[src/rtl/cpu_bus_pkg.sv]
// Shared types and constants for the CPU-to-memory bus arbiter.
package cpu_bus_pkg;

  typedef enum logic [1:0] {
    S_IDLE = 2'd0,
    S_REQ  = 2'd1,
    S_WAIT = 2'd2
  } arbState_e;

  typedef enum logic {
    OWN_INST = 1'b0,
    OWN_DATA = 1'b1
  } owner_e;

  localparam logic [2:0] KSEG0 = 3'b100;
  localparam logic [2:0] KSEG1 = 3'b101;

  function automatic logic isUnmappedSeg(input logic [31:0] vaddr);
    return (vaddr[31:29] == KSEG0) || (vaddr[31:29] == KSEG1);
  endfunction

endpackage

[src/rtl/cpu_mem_arbiter_addr_map.sv]
// Virtual-to-physical translation: kseg0/kseg1 drop the top three bits.
module addr_map
  import cpu_bus_pkg::*;
(
  input  logic [31:0] vaddr,
  output logic [31:0] paddr
);

  assign paddr = isUnmappedSeg(vaddr) ? {3'b000, vaddr[28:0]} : vaddr;

endmodule

[src/rtl/cpu_mem_arbiter.sv]
// Arbitrates the fetch and load/store ports onto one single-outstanding bus.
// state | meaning: S_IDLE no transaction | S_REQ request held until addr_ok | S_WAIT awaiting data_ok
module cpu_mem_arbiter
  import cpu_bus_pkg::*;
#(
  parameter bit DATA_PRIO = 1'b1
) (
  input  logic        clk,
  input  logic        rst,
  input  logic        inst_en,
  input  logic [31:0] inst_addr,
  output logic [31:0] inst_rdata,
  output logic        inst_stall,
  input  logic        data_en,
  input  logic [3:0]  data_wen,
  input  logic [31:0] data_addr,
  input  logic [31:0] data_wdata,
  output logic [31:0] data_rdata,
  output logic        data_stall,
  input  logic        pipe_stall,
  input  logic        flush,
  output logic        mem_req,
  output logic        mem_wr,
  output logic [3:0]  mem_wstrb,
  output logic [31:0] mem_addr,
  output logic [31:0] mem_wdata,
  input  logic        mem_addr_ok,
  input  logic        mem_data_ok,
  input  logic [31:0] mem_rdata
);

  arbState_e   state, stateNext;
  owner_e      owner, ownerNext;
  logic        instDone, instDoneNext;
  logic        dataDone, dataDoneNext;
  logic        discard, discardNext;
  logic        memReqNext, memWrNext;
  logic [3:0]  memWstrbNext;
  logic [31:0] memAddrNext, memWdataNext;
  logic [31:0] instRdataNext, dataRdataNext;
  logic [31:0] instPhys, dataPhys;
  logic        instPend, dataPend, selData, advance, killInst;

  addr_map uInstMap (.vaddr(inst_addr), .paddr(instPhys));
  addr_map uDataMap (.vaddr(data_addr), .paddr(dataPhys));

  assign instPend   = inst_en & ~instDone;
  assign dataPend   = data_en & ~dataDone;
  assign inst_stall = instPend;
  assign data_stall = dataPend;
  assign selData    = dataPend & (DATA_PRIO | ~instPend);
  assign advance    = ~instPend & ~dataPend & ~pipe_stall;
  assign killInst   = flush & (owner == OWN_INST);

  always_comb begin
    stateNext     = state;
    ownerNext     = owner;
    instDoneNext  = instDone;
    dataDoneNext  = dataDone;
    discardNext   = discard;
    memReqNext    = mem_req;
    memWrNext     = mem_wr;
    memWstrbNext  = mem_wstrb;
    memAddrNext   = mem_addr;
    memWdataNext  = mem_wdata;
    instRdataNext = inst_rdata;
    dataRdataNext = data_rdata;

    if (flush || advance) begin
      instDoneNext = 1'b0;
      dataDoneNext = 1'b0;
    end

    case (state)
      S_IDLE: begin
        if (selData) begin
          stateNext    = S_REQ;
          ownerNext    = OWN_DATA;
          memReqNext   = 1'b1;
          memWrNext    = |data_wen;
          memWstrbNext = data_wen;
          memAddrNext  = dataPhys;
          memWdataNext = data_wdata;
        end else if (instPend) begin
          stateNext    = S_REQ;
          ownerNext    = OWN_INST;
          memReqNext   = 1'b1;
          memWrNext    = 1'b0;
          memWstrbNext = 4'b0000;
          memAddrNext  = instPhys;
          memWdataNext = 32'h0;
        end
      end
      S_REQ: begin
        // A flush before acceptance leaves the held request untouched.
        if (mem_addr_ok) begin
          stateNext  = S_WAIT;
          memReqNext = 1'b0;
          if (killInst) discardNext = 1'b1;
        end
      end
      S_WAIT: begin
        if (mem_data_ok) begin
          stateNext   = S_IDLE;
          discardNext = 1'b0;
          if (!(discard || killInst)) begin
            if (owner == OWN_INST) begin
              instDoneNext  = 1'b1;
              instRdataNext = mem_rdata;
            end else begin
              dataDoneNext = 1'b1;
              if (!mem_wr) dataRdataNext = mem_rdata;
            end
          end
        end else if (killInst) begin
          discardNext = 1'b1;
        end
      end
      default: stateNext = S_IDLE;
    endcase
  end

  always_ff @(posedge clk) begin
    if (rst) begin
      state      <= S_IDLE;
      owner      <= OWN_INST;
      instDone   <= 1'b0;
      dataDone   <= 1'b0;
      discard    <= 1'b0;
      mem_req    <= 1'b0;
      mem_wr     <= 1'b0;
      mem_wstrb  <= 4'b0000;
      mem_addr   <= 32'h0;
      mem_wdata  <= 32'h0;
      inst_rdata <= 32'h0;
      data_rdata <= 32'h0;
    end else begin
      state      <= stateNext;
      owner      <= ownerNext;
      instDone   <= instDoneNext;
      dataDone   <= dataDoneNext;
      discard    <= discardNext;
      mem_req    <= memReqNext;
      mem_wr     <= memWrNext;
      mem_wstrb  <= memWstrbNext;
      mem_addr   <= memAddrNext;
      mem_wdata  <= memWdataNext;
      inst_rdata <= instRdataNext;
      data_rdata <= dataRdataNext;
    end
  end

endmodule

[config.mk]
export PLATFORM = asap7
export DESIGN_NAME = cpu_mem_arbiter
export DESIGN_NICKNAME = d
export VERILOG_FILES = /design/src/rtl/cpu_bus_pkg.sv /design/src/rtl/cpu_mem_arbiter_addr_map.sv /design/src/rtl/cpu_mem_arbiter.sv
export SDC_FILE = /design/constraint.sdc
export NUM_CORES = 1
export LEC_CHECK = 0
export ABC_AREA = 0
export ABC_CLOCK_PERIOD_IN_PS = 270
export BUFFER_PORTS_ARGS = -buffer_cell BUFx4_ASAP7_75t_R
export CAP_MARGIN = 20
export CORE_ASPECT_RATIO = 0.8
export CORE_UTILIZATION = 50
export CORNER = TC
export CTS_CLUSTER_DIAMETER = 50
export DETAILED_ROUTE_END_ITERATION = 6
export PLACE_DENSITY = 0.83
export SLEW_MARGIN = 20
export SYNTH_ARGS = -nofsm -noshare
export SYNTH_HDL_FRONTEND = slang
export SYNTH_SLANG_ARGS = --single-unit
[constraint.sdc]
# times in ps, capacitances in fF
create_clock -name clk -period 270 [get_ports clk]
set_clock_uncertainty 15 [all_clocks]
set_input_delay 54 -clock clk [delete_from_list [all_inputs] [get_ports clk]]
set_output_delay 54 -clock clk [all_outputs]
set_load 1 [all_outputs]
* Yosys cells after proc, flatten, opt, wreduce, memory -nomap -nowiden *
Index checks and enable logic that the tools add are counted.

word-level totals
  output and inout port bits = 136
  flip-flop bits (word level) = 140
  word-level logic and storage cells = 83

operators by class
  equality and inequality tests = 9
  mux-type cells = 34
  reduce and logical (&&, ||, !) cells = 15
  bitwise logic cells = 13

operator list
  operator              number
  $mux W32              6
  $mux W1               19
  $eq A3 B3 Y1 const B  4
  $mux W2               4
  $mux W4               2
  $not A1 Y1            8
  $pmux W2 S3           1
  $reduce_and A3 Y1     2
  $reduce_bool A2 Y1    3
  $and A1 B1 Y1         5
  $reduce_and A5 Y1     1
  $logic_or A1 B1 Y1    4
  $ne A2 B2 Y1 const B  2
  $pmux W1 S2           2
  $reduce_and A2 Y1     2
  $reduce_and A4 Y1     1
  $reduce_or A4 Y1      1
  $ne A3 B3 Y1 const B  1
  $eq A2 B1 Y1 const B  1
  $eq A2 B2 Y1 const B  1
  $logic_not A2 Y1      1

* Longest topological paths before layout *
Gate-level depths: netlist of the first run.

  depth after elaboration = 11
  mapped depth = 7
  depth with buffers taken out = 5

* Hierarchy *
A second synthesis of the first run with hierarchy kept.

unflattened totals
  cell total of the unflattened synthesis = 691
  area total of the unflattened synthesis = 86.882 sq um

by module, submodules not included
  module           seq. area each (sq um)  times used  area an instance (sq um)  cells each
  cpu_mem_arbiter  40.824                  1           82.012                    625
  addr_map         0.000                   2           2.435                     33

* Worst setup path before layout of the first run *
No wires, ideal clock.

  path type = register to register
  start point = reg state[0]
  end point = reg data_rdata[10]
  setup time = 20.1 ps
  data required time = 234.9 ps
  period minus slack after synthesis = 257.8 ps
  cell stages (with the launch flop) = 7
  path slack = 12.2 ps
  arrival = 222.7 ps
  cells stage by stage = DFFHQNx1 > NAND2x1 > OR5x1 > BUFx3 > BUFx6f > NAND2x1 > OA211x2

between the ends
  word-level cells in the longest chain between the ends = 2

ends and longest elaborated chain
  what                         line                    RTL
  from (decl)                  cpu_mem_arbiter.sv:32   arbState_e state, stateNext;
  from (signal assigned)       cpu_mem_arbiter.sv:138  state <= stateNext;
  $eq A2 B2 Y1                 cpu_mem_arbiter.sv:74   case (state)
  $reduce_and A5 Y1 (no line)  n/a
  to (signal assigned)         cpu_mem_arbiter.sv:149  data_rdata <= dataRdataNext;
  to (decl)                    cpu_mem_arbiter.sv:18   output logic [31:0] data_rdata,

Every way passes these cells.
A chain may end at the register's enable or synchronous reset.

* Worst setup path in the final report of the first run *
  start point = reg dataDone
  end point = reg mem_wdata[11]

between the ends
  word-level cells in the longest chain between the ends = 4
  elaborated cells between the ends (all ways) = 5
  classes of those cells = 1 x mux; 2 x bitwise; 2 x reduce/logical

ends and longest elaborated chain
  what                          line                    RTL
  from (decl)                   cpu_mem_arbiter.sv:35   logic dataDone, dataDoneNext;
  from (signal assigned)        cpu_mem_arbiter.sv:141  dataDone <= dataDoneNext;
  $not A1 Y1 (*)                cpu_mem_arbiter.sv:48   assign dataPend = data_en & ~dataDone;
  $and A1 B1 Y1 (*)             cpu_mem_arbiter.sv:48
  $reduce_bool A2 Y1 (no line)  n/a
  $reduce_and A2 Y1 (no line)   n/a
  to (signal assigned)          cpu_mem_arbiter.sv:147  mem_wdata <= memWdataNext;
  to (decl)                     cpu_mem_arbiter.sv:26   output logic [31:0] mem_wdata,

Mark *: on every way between the ends. The rest lies on a longest branch, timed or not.

==> impl_metrics.ini, run 1 <==
[outcome]
status = complete, but fails checks
violations = negative setup slack

[routing]
wl_per_cell_um = 2.00
avgViaCountPerCell = 6.60
drt_wl_total_mm = 2.27
top_layer = M5
route.m3.wl_um = 968
vias = 7467
wirelength_m2_um = 808
drt_iter0_drc = 269
m4_wirelength_um = 355
drc = 0
first_pass_iters = 4
ant_nets = 0

[yosys]
synth_top_area_cell = DFFHQNx1
synth.yosys.seq_area_share_pct = 46.4
syn_avg_cell_area_um2 = 0.125
synth-seq-cells = 140
synthTopCellsByArea = DFFHQNx1, OA211x2, NAND2x1
yosysTopAreaCellShare_pct = 46.4
yosys_warnings = 1
netlist_area_um2 = 87.9
netlist_instances = 701
synth_cell_type_count = 21
synth_nets = 841

[critical_path]
cpPeakStageDelay_ps = 61
crit_path_start = dataDone$_SDFF_PP0_
worstSetupPathDepth = 9
critPathMaxFanout = 15
worstSetupStartpointType = register
arrival_ps = 340
endpoint_kind = register
worstSetupPathType = reg2reg
cp_top_family = buffers and inverters
crit_slowest_cell = DFFHQNx1
r2r_cells = 9
r2r-start = dataDone$_SDFF_PP0_
cp.required_ps = 325
cp_num_buf_inv = 5
path_cells = NAND2x2 > INVx3 > BUFx3 > BUFx3 > OAI21x1 > BUFx6f > BUFx6f > AO32x1 > AND2x2

[clock_network]
clkSlewWorstSetupHoldPaths_ps = 15
clk_latency_ps = 83
cts_made_buffers = 17
clockBufferDepth = 2
cts_root_buf = BUFx4
htreeDepth = 4
clock-sinks = 140
tritoncts = built

[final_layout]
nNetsFinal = 1174
syn_to_final_growth_pct = 46.5
drive_above_1_share_pct = 52.6
n_antenna_cell = 0
fin_util_pct = 74.9
fin_area_um2 = 129
fillers = 765

[global_route]
grt_pass1_vias = 6778
grt_max_degree = 75
grt_pass1_wl_mm = 3.40
track_usage_pct = 11.3
gr-total-overflow = 0

[timing]
fmax_mhz = 3510
hold_viol = 0
tightest_slew_ps = 132
post-route-min-period_ps = 285
slew_headroom_pct = 58.6
setup_violations = 73
fin_ws_ps = -14.9
rsz0062_at_grt = yes
min_period_over_period_pct = 106
drv_slew = 0

[hold_path]
hold_class = in2reg
hold_depth = 3
worstHoldStart = data_wdata[2]

[floorplan]
dieWidth_um = 16.8
initial_core_util_pct = 51.2
fp.dieH_um = 13.9
rows = 43
dieArea_um2 = 233
core_area_um2 = 172
ioPinCount = 276

[place]
place_congestion = 0.556
dp_hpwl_mm = 1.52
portBuffers = 275
placed_area_um2 = 116

[job]
cap_violations = 0

[pwr]
cellPowerDensity_nw_per_um2 = 12900
leakage_nw = 136
peakVddDrop_mv = 6.91
==> worst register-to-register path, stage by stage (launching register included) <==
cell      delay [ps]
DFFHQNx1          61
NAND2x2           23
INVx3             12
BUFx3             21
BUFx3             19
OAI21x1           20
BUFx6f            26
BUFx6f            24
AO32x1            29
AND2x2            21
==> final timing paths <==
path / endpoint / slack, ps
max: mem_wdata[11]$_SDFFE_PP0P_ / -15
min: mem_wdata[2]$_SDFFE_PP0P_ / 5
max reg2reg: mem_wdata[11]$_SDFFE_PP0P_ / -15
min reg2reg: mem_addr[31]$_SDFFE_PP0P_ / 51
==> cells in the final DEF (no fill, tap or decap), types with 2 or more instances in the layout <==
cell type / instances
BUFx4: 279
INVx1: 141
DFFHQNx1: 140
NAND2x1: 97
OA211x2: 97
BUFx2: 65
AND2x2: 41
AO32x1: 37
AND3x1: 36
AO21x1: 31
BUFx10: 16
BUFx6f: 12
BUFx3: 11
INVx3: 6
OA21x2: 6
BUFx12f: 5
OR3x1: 4
INVx5: 4
NOR2x1: 3
BUFx24: 3
OR5x1: 2
AOI21x1: 2
==> kinds of logic (layout without fill, tap and decap cells) <==
| kind of cell | Yosys count | in the layout | synth area share (%) |
|---|---|---|---|
| AO/OA/AOI/OAI | 174 | 174 | 22.0 |
| buffers and inverters | 200 | 545 | 12.8 |
| flip-flops | 140 | 140 | 46.4 |
| AND/OR/NAND/NOR | 187 | 187 | 18.8 |
==> metrics by stage <==
stage / hold slack [ps] / cells / worst slack, ps / power (mW) / setup TNS (ps)
after floorplan: 33.7 / 701 / 12.2 / 0.859 / 0
after global placement: 50.2 / 1022 / 2.20 / 0.978 / 0
after detailed placement: 50.7 / 1022 / -0.179 / 0.979 / -0.179
after CTS: 0.422 / 1099 / -10.9 / 1.64 / -47.7
after global routing: 0.00988 / 1132 / -21.2 / 1.70 / -1148
final: 4.76 / 1132 / -14.9 / 1.66 / -686
==> layout make-up <==
class / count / area, um^2 / area share [%]
multi-input combinational: 361 / 35.9 / 27.9
clock inverter: 10 / 1.09 / 0.849
tap: 86 / 2.51 / 1.95
timing repair buffer: 371 / 37.4 / 29.0
sequential: 140 / 40.8 / 31.7
clock buffer: 21 / 4.75 / 3.69
inverter: 143 / 6.30 / 4.89
==> registers in the layout, indices dropped and copies added (netlist names), 2 cells and up <==
register and flops:
data_rdata 32, mem_wdata 32, inst_rdata 32, mem_addr 32, mem_wstrb 4, state 2
==> synthesized netlist by cell type (all sizes together) <==
| cell type | number |
|---|---|
| NAND2 | 98 |
| OAI21 | 1 |
| AO21 | 31 |
| OR5 | 2 |
| AND3 | 36 |
| AOI21 | 2 |
| DFFHQN | 140 |
| INV | 143 |
| OR4 | 1 |
| OA211 | 97 |
| OR3 | 4 |
| AO32 | 37 |
| AND4 | 1 |
| NOR2 | 3 |
| AND2 | 42 |
| OA21 | 6 |
| BUF | 57 |
==> per-layer routing <==
metal,global-route usage (%),up-vias
M3,18.8,596
M7,0,-
M6,0,0
M5,4.64,0
M1,-,2974
M2,25.5,3746
M4,7.39,151
==> where the power goes <==
group / switching, mW / total (mW) / internal (mW)
Combinational: 0.123 / 0.322 / 0.200
Sequential: 0.0188 / 0.683 / 0.664
Clock: 0.262 / 0.653 / 0.391
Total: 0.404 / 1.66 / 1.25
==> what timing repair did <==
action                     CTS  global route
setup endpoints to repair    1            75
resized for setup           15             9
hold endpoints to repair    67            28
cloned                       5             4
hold buffers                36            28
setup buffers                5             1
pin swaps                    2             4
Power figures use the tool's default switching activity.
==> run 2, diff against run 1 <==
- SYNTH_HIERARCHICAL: not set -> 1
- SYNTH_MINIMUM_KEEP_SIZE: not set -> 0
==> run 2 against run 1 <==
Combinational power shrank 20%; setup slack improved by 20 ps; sequential power fell by 2%; via count down 1.0%; area after synthesis is 1.1% lower; routed wire length shrank 0.84%; utilization is 0.57 points lower; synthesized cell count fell by 1.4%; critical path depth shrank 4; flip-flop and latch count unchanged; global-route usage grew 0.31 points; non-clock buffer count up 63; the flow now finishes without violations.
==> impl_metrics.ini, run 2 <==
[yosys]
syn_avg_cell_area_um2 = 0.126
synth.yosys.seq_area_share_pct = 47.0
synth_async_sr_flop_share_pct = 0
synth_top_area_cell = DFFHQNx1
netlist_area_um2 = 86.9
netlist_instances = 691
synth_nets = 831
synthTopCellsByArea = DFFHQNx1, OA211x2, BUFx2
synth_cell_type_count = 24
ys.flop_type = DFFHQNx1
yosys-top-cells-count = DFFHQNx1, INVx1, BUFx2
yosysTopAreaCellShare_pct = 47.0
yosys_warnings = 34
synth-seq-cells = 140

[final_layout]
fin_util_pct = 74.4
drive_above_1_share_pct = 52.5
multi_input_area_um2 = 30.8
most-common-layout-cells = BUFx4, DFFHQNx1, INVx1
nNetsFinal = 1174
syn_to_final_growth_pct = 46.0
fillers = 785
layoutNonFillerInstCount = 1133
n_antenna_cell = 0
register_area_um2 = 40.8
final_common_cell = BUFx4

[place]
placedCellCount = 960
dp_hpwl_mm = 1.47
portBuffers = 275
place_congestion = 0.555

[clock_network]
cts_made_buffers = 17
cts_root_buf = BUFx4
clockBufferDepth = 2
clkSlewWorstSetupHoldPaths_ps = 16
clk_latency_ps = 83
htreeDepth = 4
tritoncts = built
clock-sinks = 140

[routing]
ant_nets = 0
drt_wl_total_mm = 2.25
wl_per_cell_um = 1.98
vias = 7389
avgViaCountPerCell = 6.52
first_pass_iters = 4
drc = 0
drt_iter0_drc = 168

[timing]
rsz0062_at_grt = yes
setup_violations = 0
min_period_over_period_pct = 98.0
tightest_slew_ps = 92.0
drv_slew = 0
hold_viol = 0
holdWs_ps = 3.75
fmax_mhz = 3780
slew_headroom_pct = 71.3
setup_tns_ps = 0
post-route-min-period_ps = 265

[global_route]
use_m2_pct = 24.5
gr-usage-m3_pct = 21.9
use_m4_pct = 5.82
grt_pass1_vias = 7050
track_usage_pct = 11.6
grt_pass1_wl_mm = 3.47
gr-total-overflow = 0
grt_max_degree = 96
top_usage_layer = M2

[job]
cap_violations = 0

[critical_path]
r2r-start = state[0]$_SDFFE_PP0P_
crit_path_start = state[0]$_SDFFE_PP0P_
critPathMaxFanout = 20
arrival_ps = 318
r2r_slack_ps = 5
worstSetupStartpointType = register
endpoint_kind = register
worstSetupPathType = reg2reg
cp.required_ps = 323

[pwr]
power_mw = 1.57
leakage_nw = 133
peakVddDrop_mv = 6.88
cellPowerDensity_nw_per_um2 = 12300

[floorplan]
dieWidth_um = 16.7
initial_core_util_pct = 50.9
rows = 43
core_area_um2 = 171
dieArea_um2 = 231
fp.dieH_um = 13.8
ioPinCount = 276

[hold_path]
worstHoldStart = inst_addr[24]
hold_class = in2reg

[outcome]
status = complete, no violations
[run 2: cell types whose count changed in the layout (fill, tap and decap cells not counted), sizes merged, moves of 2 or more]
cell and delta:
AO22 +33, AND2 -35, INV +3, BUF +62, OA211 -33, NAND2 -32
AO21 +2, OR3 -3
[run 2: logic make-up (layout without fill, tap and decap cells)]
group,count (synthesis),count (layout),share of synthesized area [%]
flops,140,140,47.0
simple gates,118,118,12.0
buf+inv,254,610,17.6
compound gates,179,179,23.4
[run 2: layer usage]
| metal | vias to the layer above | wire (um) |
|---|---|---|
| M2 | 3754 | 781 |
| M1 | 2913 | - |
| M4 | 163 | 287 |
| M3 | 559 | 1040 |
| M6 | 0 | 0 |
| M7 | - | 0 |
| M5 | 0 | 136 |
[run 2: timing repair]
item	CTS	global route
setup buffers	4	3
hold buffers	122	12
pin swaps	2	3
hold endpoints to repair	121	12
resized for setup	1	3
setup endpoints to repair	2	9
[run 2: power breakdown]
| group | total, mW | switching (mW) | internal, mW |
|---|---|---|---|
| Clock | 0.636 | 0.274 | 0.362 |
| Sequential | 0.671 | 0.0111 | 0.659 |
| Combinational | 0.259 | 0.0986 | 0.160 |
| Total | 1.57 | 0.384 | 1.18 |
[run 2: metrics by stage]
step / instance area, um^2 / setup slack [ps]
after floorplan: 86.9 / 9.49
after global placement: 111 / -2.31
after detailed placement: 111 / -4.89
after CTS: 126 / 0.449
after global routing: 127 / -1.48
final: 127 / 5.38
[run 2: worst paths after layout]
| path | to | cells past startpoint |
|---|---|---|
| worst max-delay path | inst_rdata[30]$_SDFFE_PP0P_ | 5 |
| worst min-delay path | mem_addr[24]$_SDFFE_PP0P_ | 3 |
| worst max register to register | inst_rdata[30]$_SDFFE_PP0P_ | 5 |
| worst min register to register | mem_addr[30]$_SDFFE_PP0P_ | 2 |
[run 2: layout make-up]
type / count / share of cell area (%)
multi-input combinational: 297 / 24.3
timing repair buffer: 434 / 32.0
sequential: 140 / 32.2
tap: 86 / 1.98
inverter: 144 / 5.04
clock inverter: 12 / 1.12
clock buffer: 20 / 3.40
[run 2: worst max-delay path, stage by stage (launching register included)]
cell and delay, ps:
DFFHQNx1 62, NAND2x1 20, OR5x1 59, BUFx3 42
NAND2x1 19, OA211x2 28
==> run 3, diff against run 2 <==
- ABC_CLOCK_PERIOD_IN_PS: 270 -> 320
- CORE_UTILIZATION: 50 -> 54
- PLACE_DENSITY: 0.83 -> 0.88
- clock period: 270 -> 320 ps (I/O delays scaled with it)
==> run 3 against run 2 <==
Hold slack improved by 0.50 ps; utilization increased by 2.5 points; critical path depth decreased by 2; largest cell class unchanged; final area fell by 5.1%; flip-flop and latch count unchanged.
==> impl_metrics.ini, run 3 (synthesized netlist as in run 2, its figures left out) <==
[outcome]
status = complete, no violations

[critical_path]
cp.required_ps = 241
critPathMaxFanout = 4
endpoint_kind = primary output
worstReg2RegEnd = data_rdata[6]$_SDFFE_PP0P_
endpoint = data_stall
r2r_cells = 5
crit_path_start = dataDone$_SDFF_PP0_
worstSetupStartpointType = register
arrival_ps = 215
r2r-start = state[0]$_SDFFE_PP0P_
worstSetupPathType = reg2out
r2r_slack_ps = 36

[timing]
hold_viol = 0
drv_slew = 0
fin_ws_ps = 26.0
post-route-min-period_ps = 294
slew_headroom_pct = 63.1
min_period_over_period_pct = 91.9
fmax_mhz = 3400
setup_tns_ps = 0
tightest_slew_ps = 118
setup_violations = 0
rsz0062_at_grt = no

[global_route]
grt_max_degree = 56
gr-total-overflow = 0
track_usage_pct = 11.9
grt_pass1_vias = 6694
grt_pass1_wl_mm = 3.29

[routing]
drt_wl_total_mm = 2.16
vias = 7009
first_pass_iters = 4
ant_nets = 0
drc = 0
drt_iter0_drc = 183
wl_per_cell_um = 2.07
avgViaCountPerCell = 6.74

[final_layout]
drive_above_1_share_pct = 48.1
most-common-layout-cells = BUFx4, DFFHQNx1, INVx1
nNetsFinal = 1086
syn_to_final_growth_pct = 38.5
final_common_cell = BUFx4
n_antenna_cell = 0

[clock_network]
tritoncts = built
ctsHoldBuffers = 39
cts_made_buffers = 17
htreeDepth = 4
clockBufferDepth = 2
clock-sinks = 140
cts_root_buf = BUFx4
clk_latency_ps = 83
cts_setup_buffers = 0
clkSlewWorstSetupHoldPaths_ps = 16
ctsResizeCount = 0

[floorplan]
ioPinCount = 276
dieWidth_um = 16.2
rows = 41
dieArea_um2 = 216
initial_core_util_pct = 55.5
core_area_um2 = 157
fp.dieH_um = 13.3

[job]
cap_violations = 0

[pwr]
peakVddDrop_mv = 5.49
leakage_nw = 126
cellPowerDensity_nw_per_um2 = 11300

[place]
portBuffers = 275
dpl_worst_slack_ps = 31.8
dp_hpwl_mm = 1.52
place_congestion = 0.566

[hold_path]
hold_class = in2reg
==> run 3: report_power, final <==
group | internal, mW | switching (mW) | leakage, nW
Sequential | 0.556 | 0.00978 | 31.0
Combinational | 0.119 | 0.0773 | 85.9
Clock | 0.363 | 0.231 | 9.25
==> run 3: worst min path at each step <==
| stage | from | endpoint | slack (ps) | cells after the start |
|---|---|---|---|---|
| after floorplan | mem_req$_SDFFE_PP0P_ | mem_req$_SDFFE_PP0P_ | 53 | 2 |
| after global placement | mem_addr[26]$_SDFFE_PP0P_ | mem_addr[26]$_SDFFE_PP0P_ | 51 | 2 |
| after detailed placement | mem_addr[17]$_SDFFE_PP0P_ | mem_addr[17]$_SDFFE_PP0P_ | 51 | 2 |
| after CTS | flush | dataDone$_SDFF_PP0_ | 0.5 | 4 |
| after global routing | rst | dataDone$_SDFF_PP0_ | 0.002 | 3 |
| final | rst | dataDone$_SDFF_PP0_ | 4 | 3 |
==> run 3: per-layer routing <==
| layer | global-route usage (%) | routed length, um | vias to the layer above |
|---|---|---|---|
| M7 | 0 | 0 | - |
| M6 | 0 | 0 | 0 |
| M5 | 5.11 | 135 | 0 |
| M4 | 6.89 | 310 | 158 |
| M3 | 23.0 | 1020 | 586 |
| M2 | 23.6 | 691 | 3529 |
| M1 | - | - | 2736 |
==> run 3: cell type report <==
| class | instances | area, um^2 |
|---|---|---|
| Clock inverter | 10 | 1.28 |
| Timing Repair Buffer | 346 | 33.6 |
| Sequential cell | 140 | 40.8 |
| Clock buffer | 21 | 5.12 |
| Inverter | 144 | 6.39 |
| Multi-Input combinational cell | 297 | 30.8 |
| Fill cell | 614 | 36.2 |
| Tap cell | 82 | 2.39 |
==> run 3: critical path: stages (launching register included) <==
cell      delay (ps)
DFFHQNx1          68
NAND2x2           25
INVx3             11
BUFx4             27
==> run 3: stage by stage <==
step                utilization (%)  hold WS, ps  area (um^2)  total power [mW]  cells
finish                         76.9         4.25          120              1.36   1040
global route                   76.9      0.00165          120              1.39   1040
CTS                            76.0        0.494          119              1.35   1021
detailed placement             70.1         50.7          110             0.765    951
global placement               70.1         50.9          110             0.762    951
floorplan                         -         52.9         86.9             0.682    691
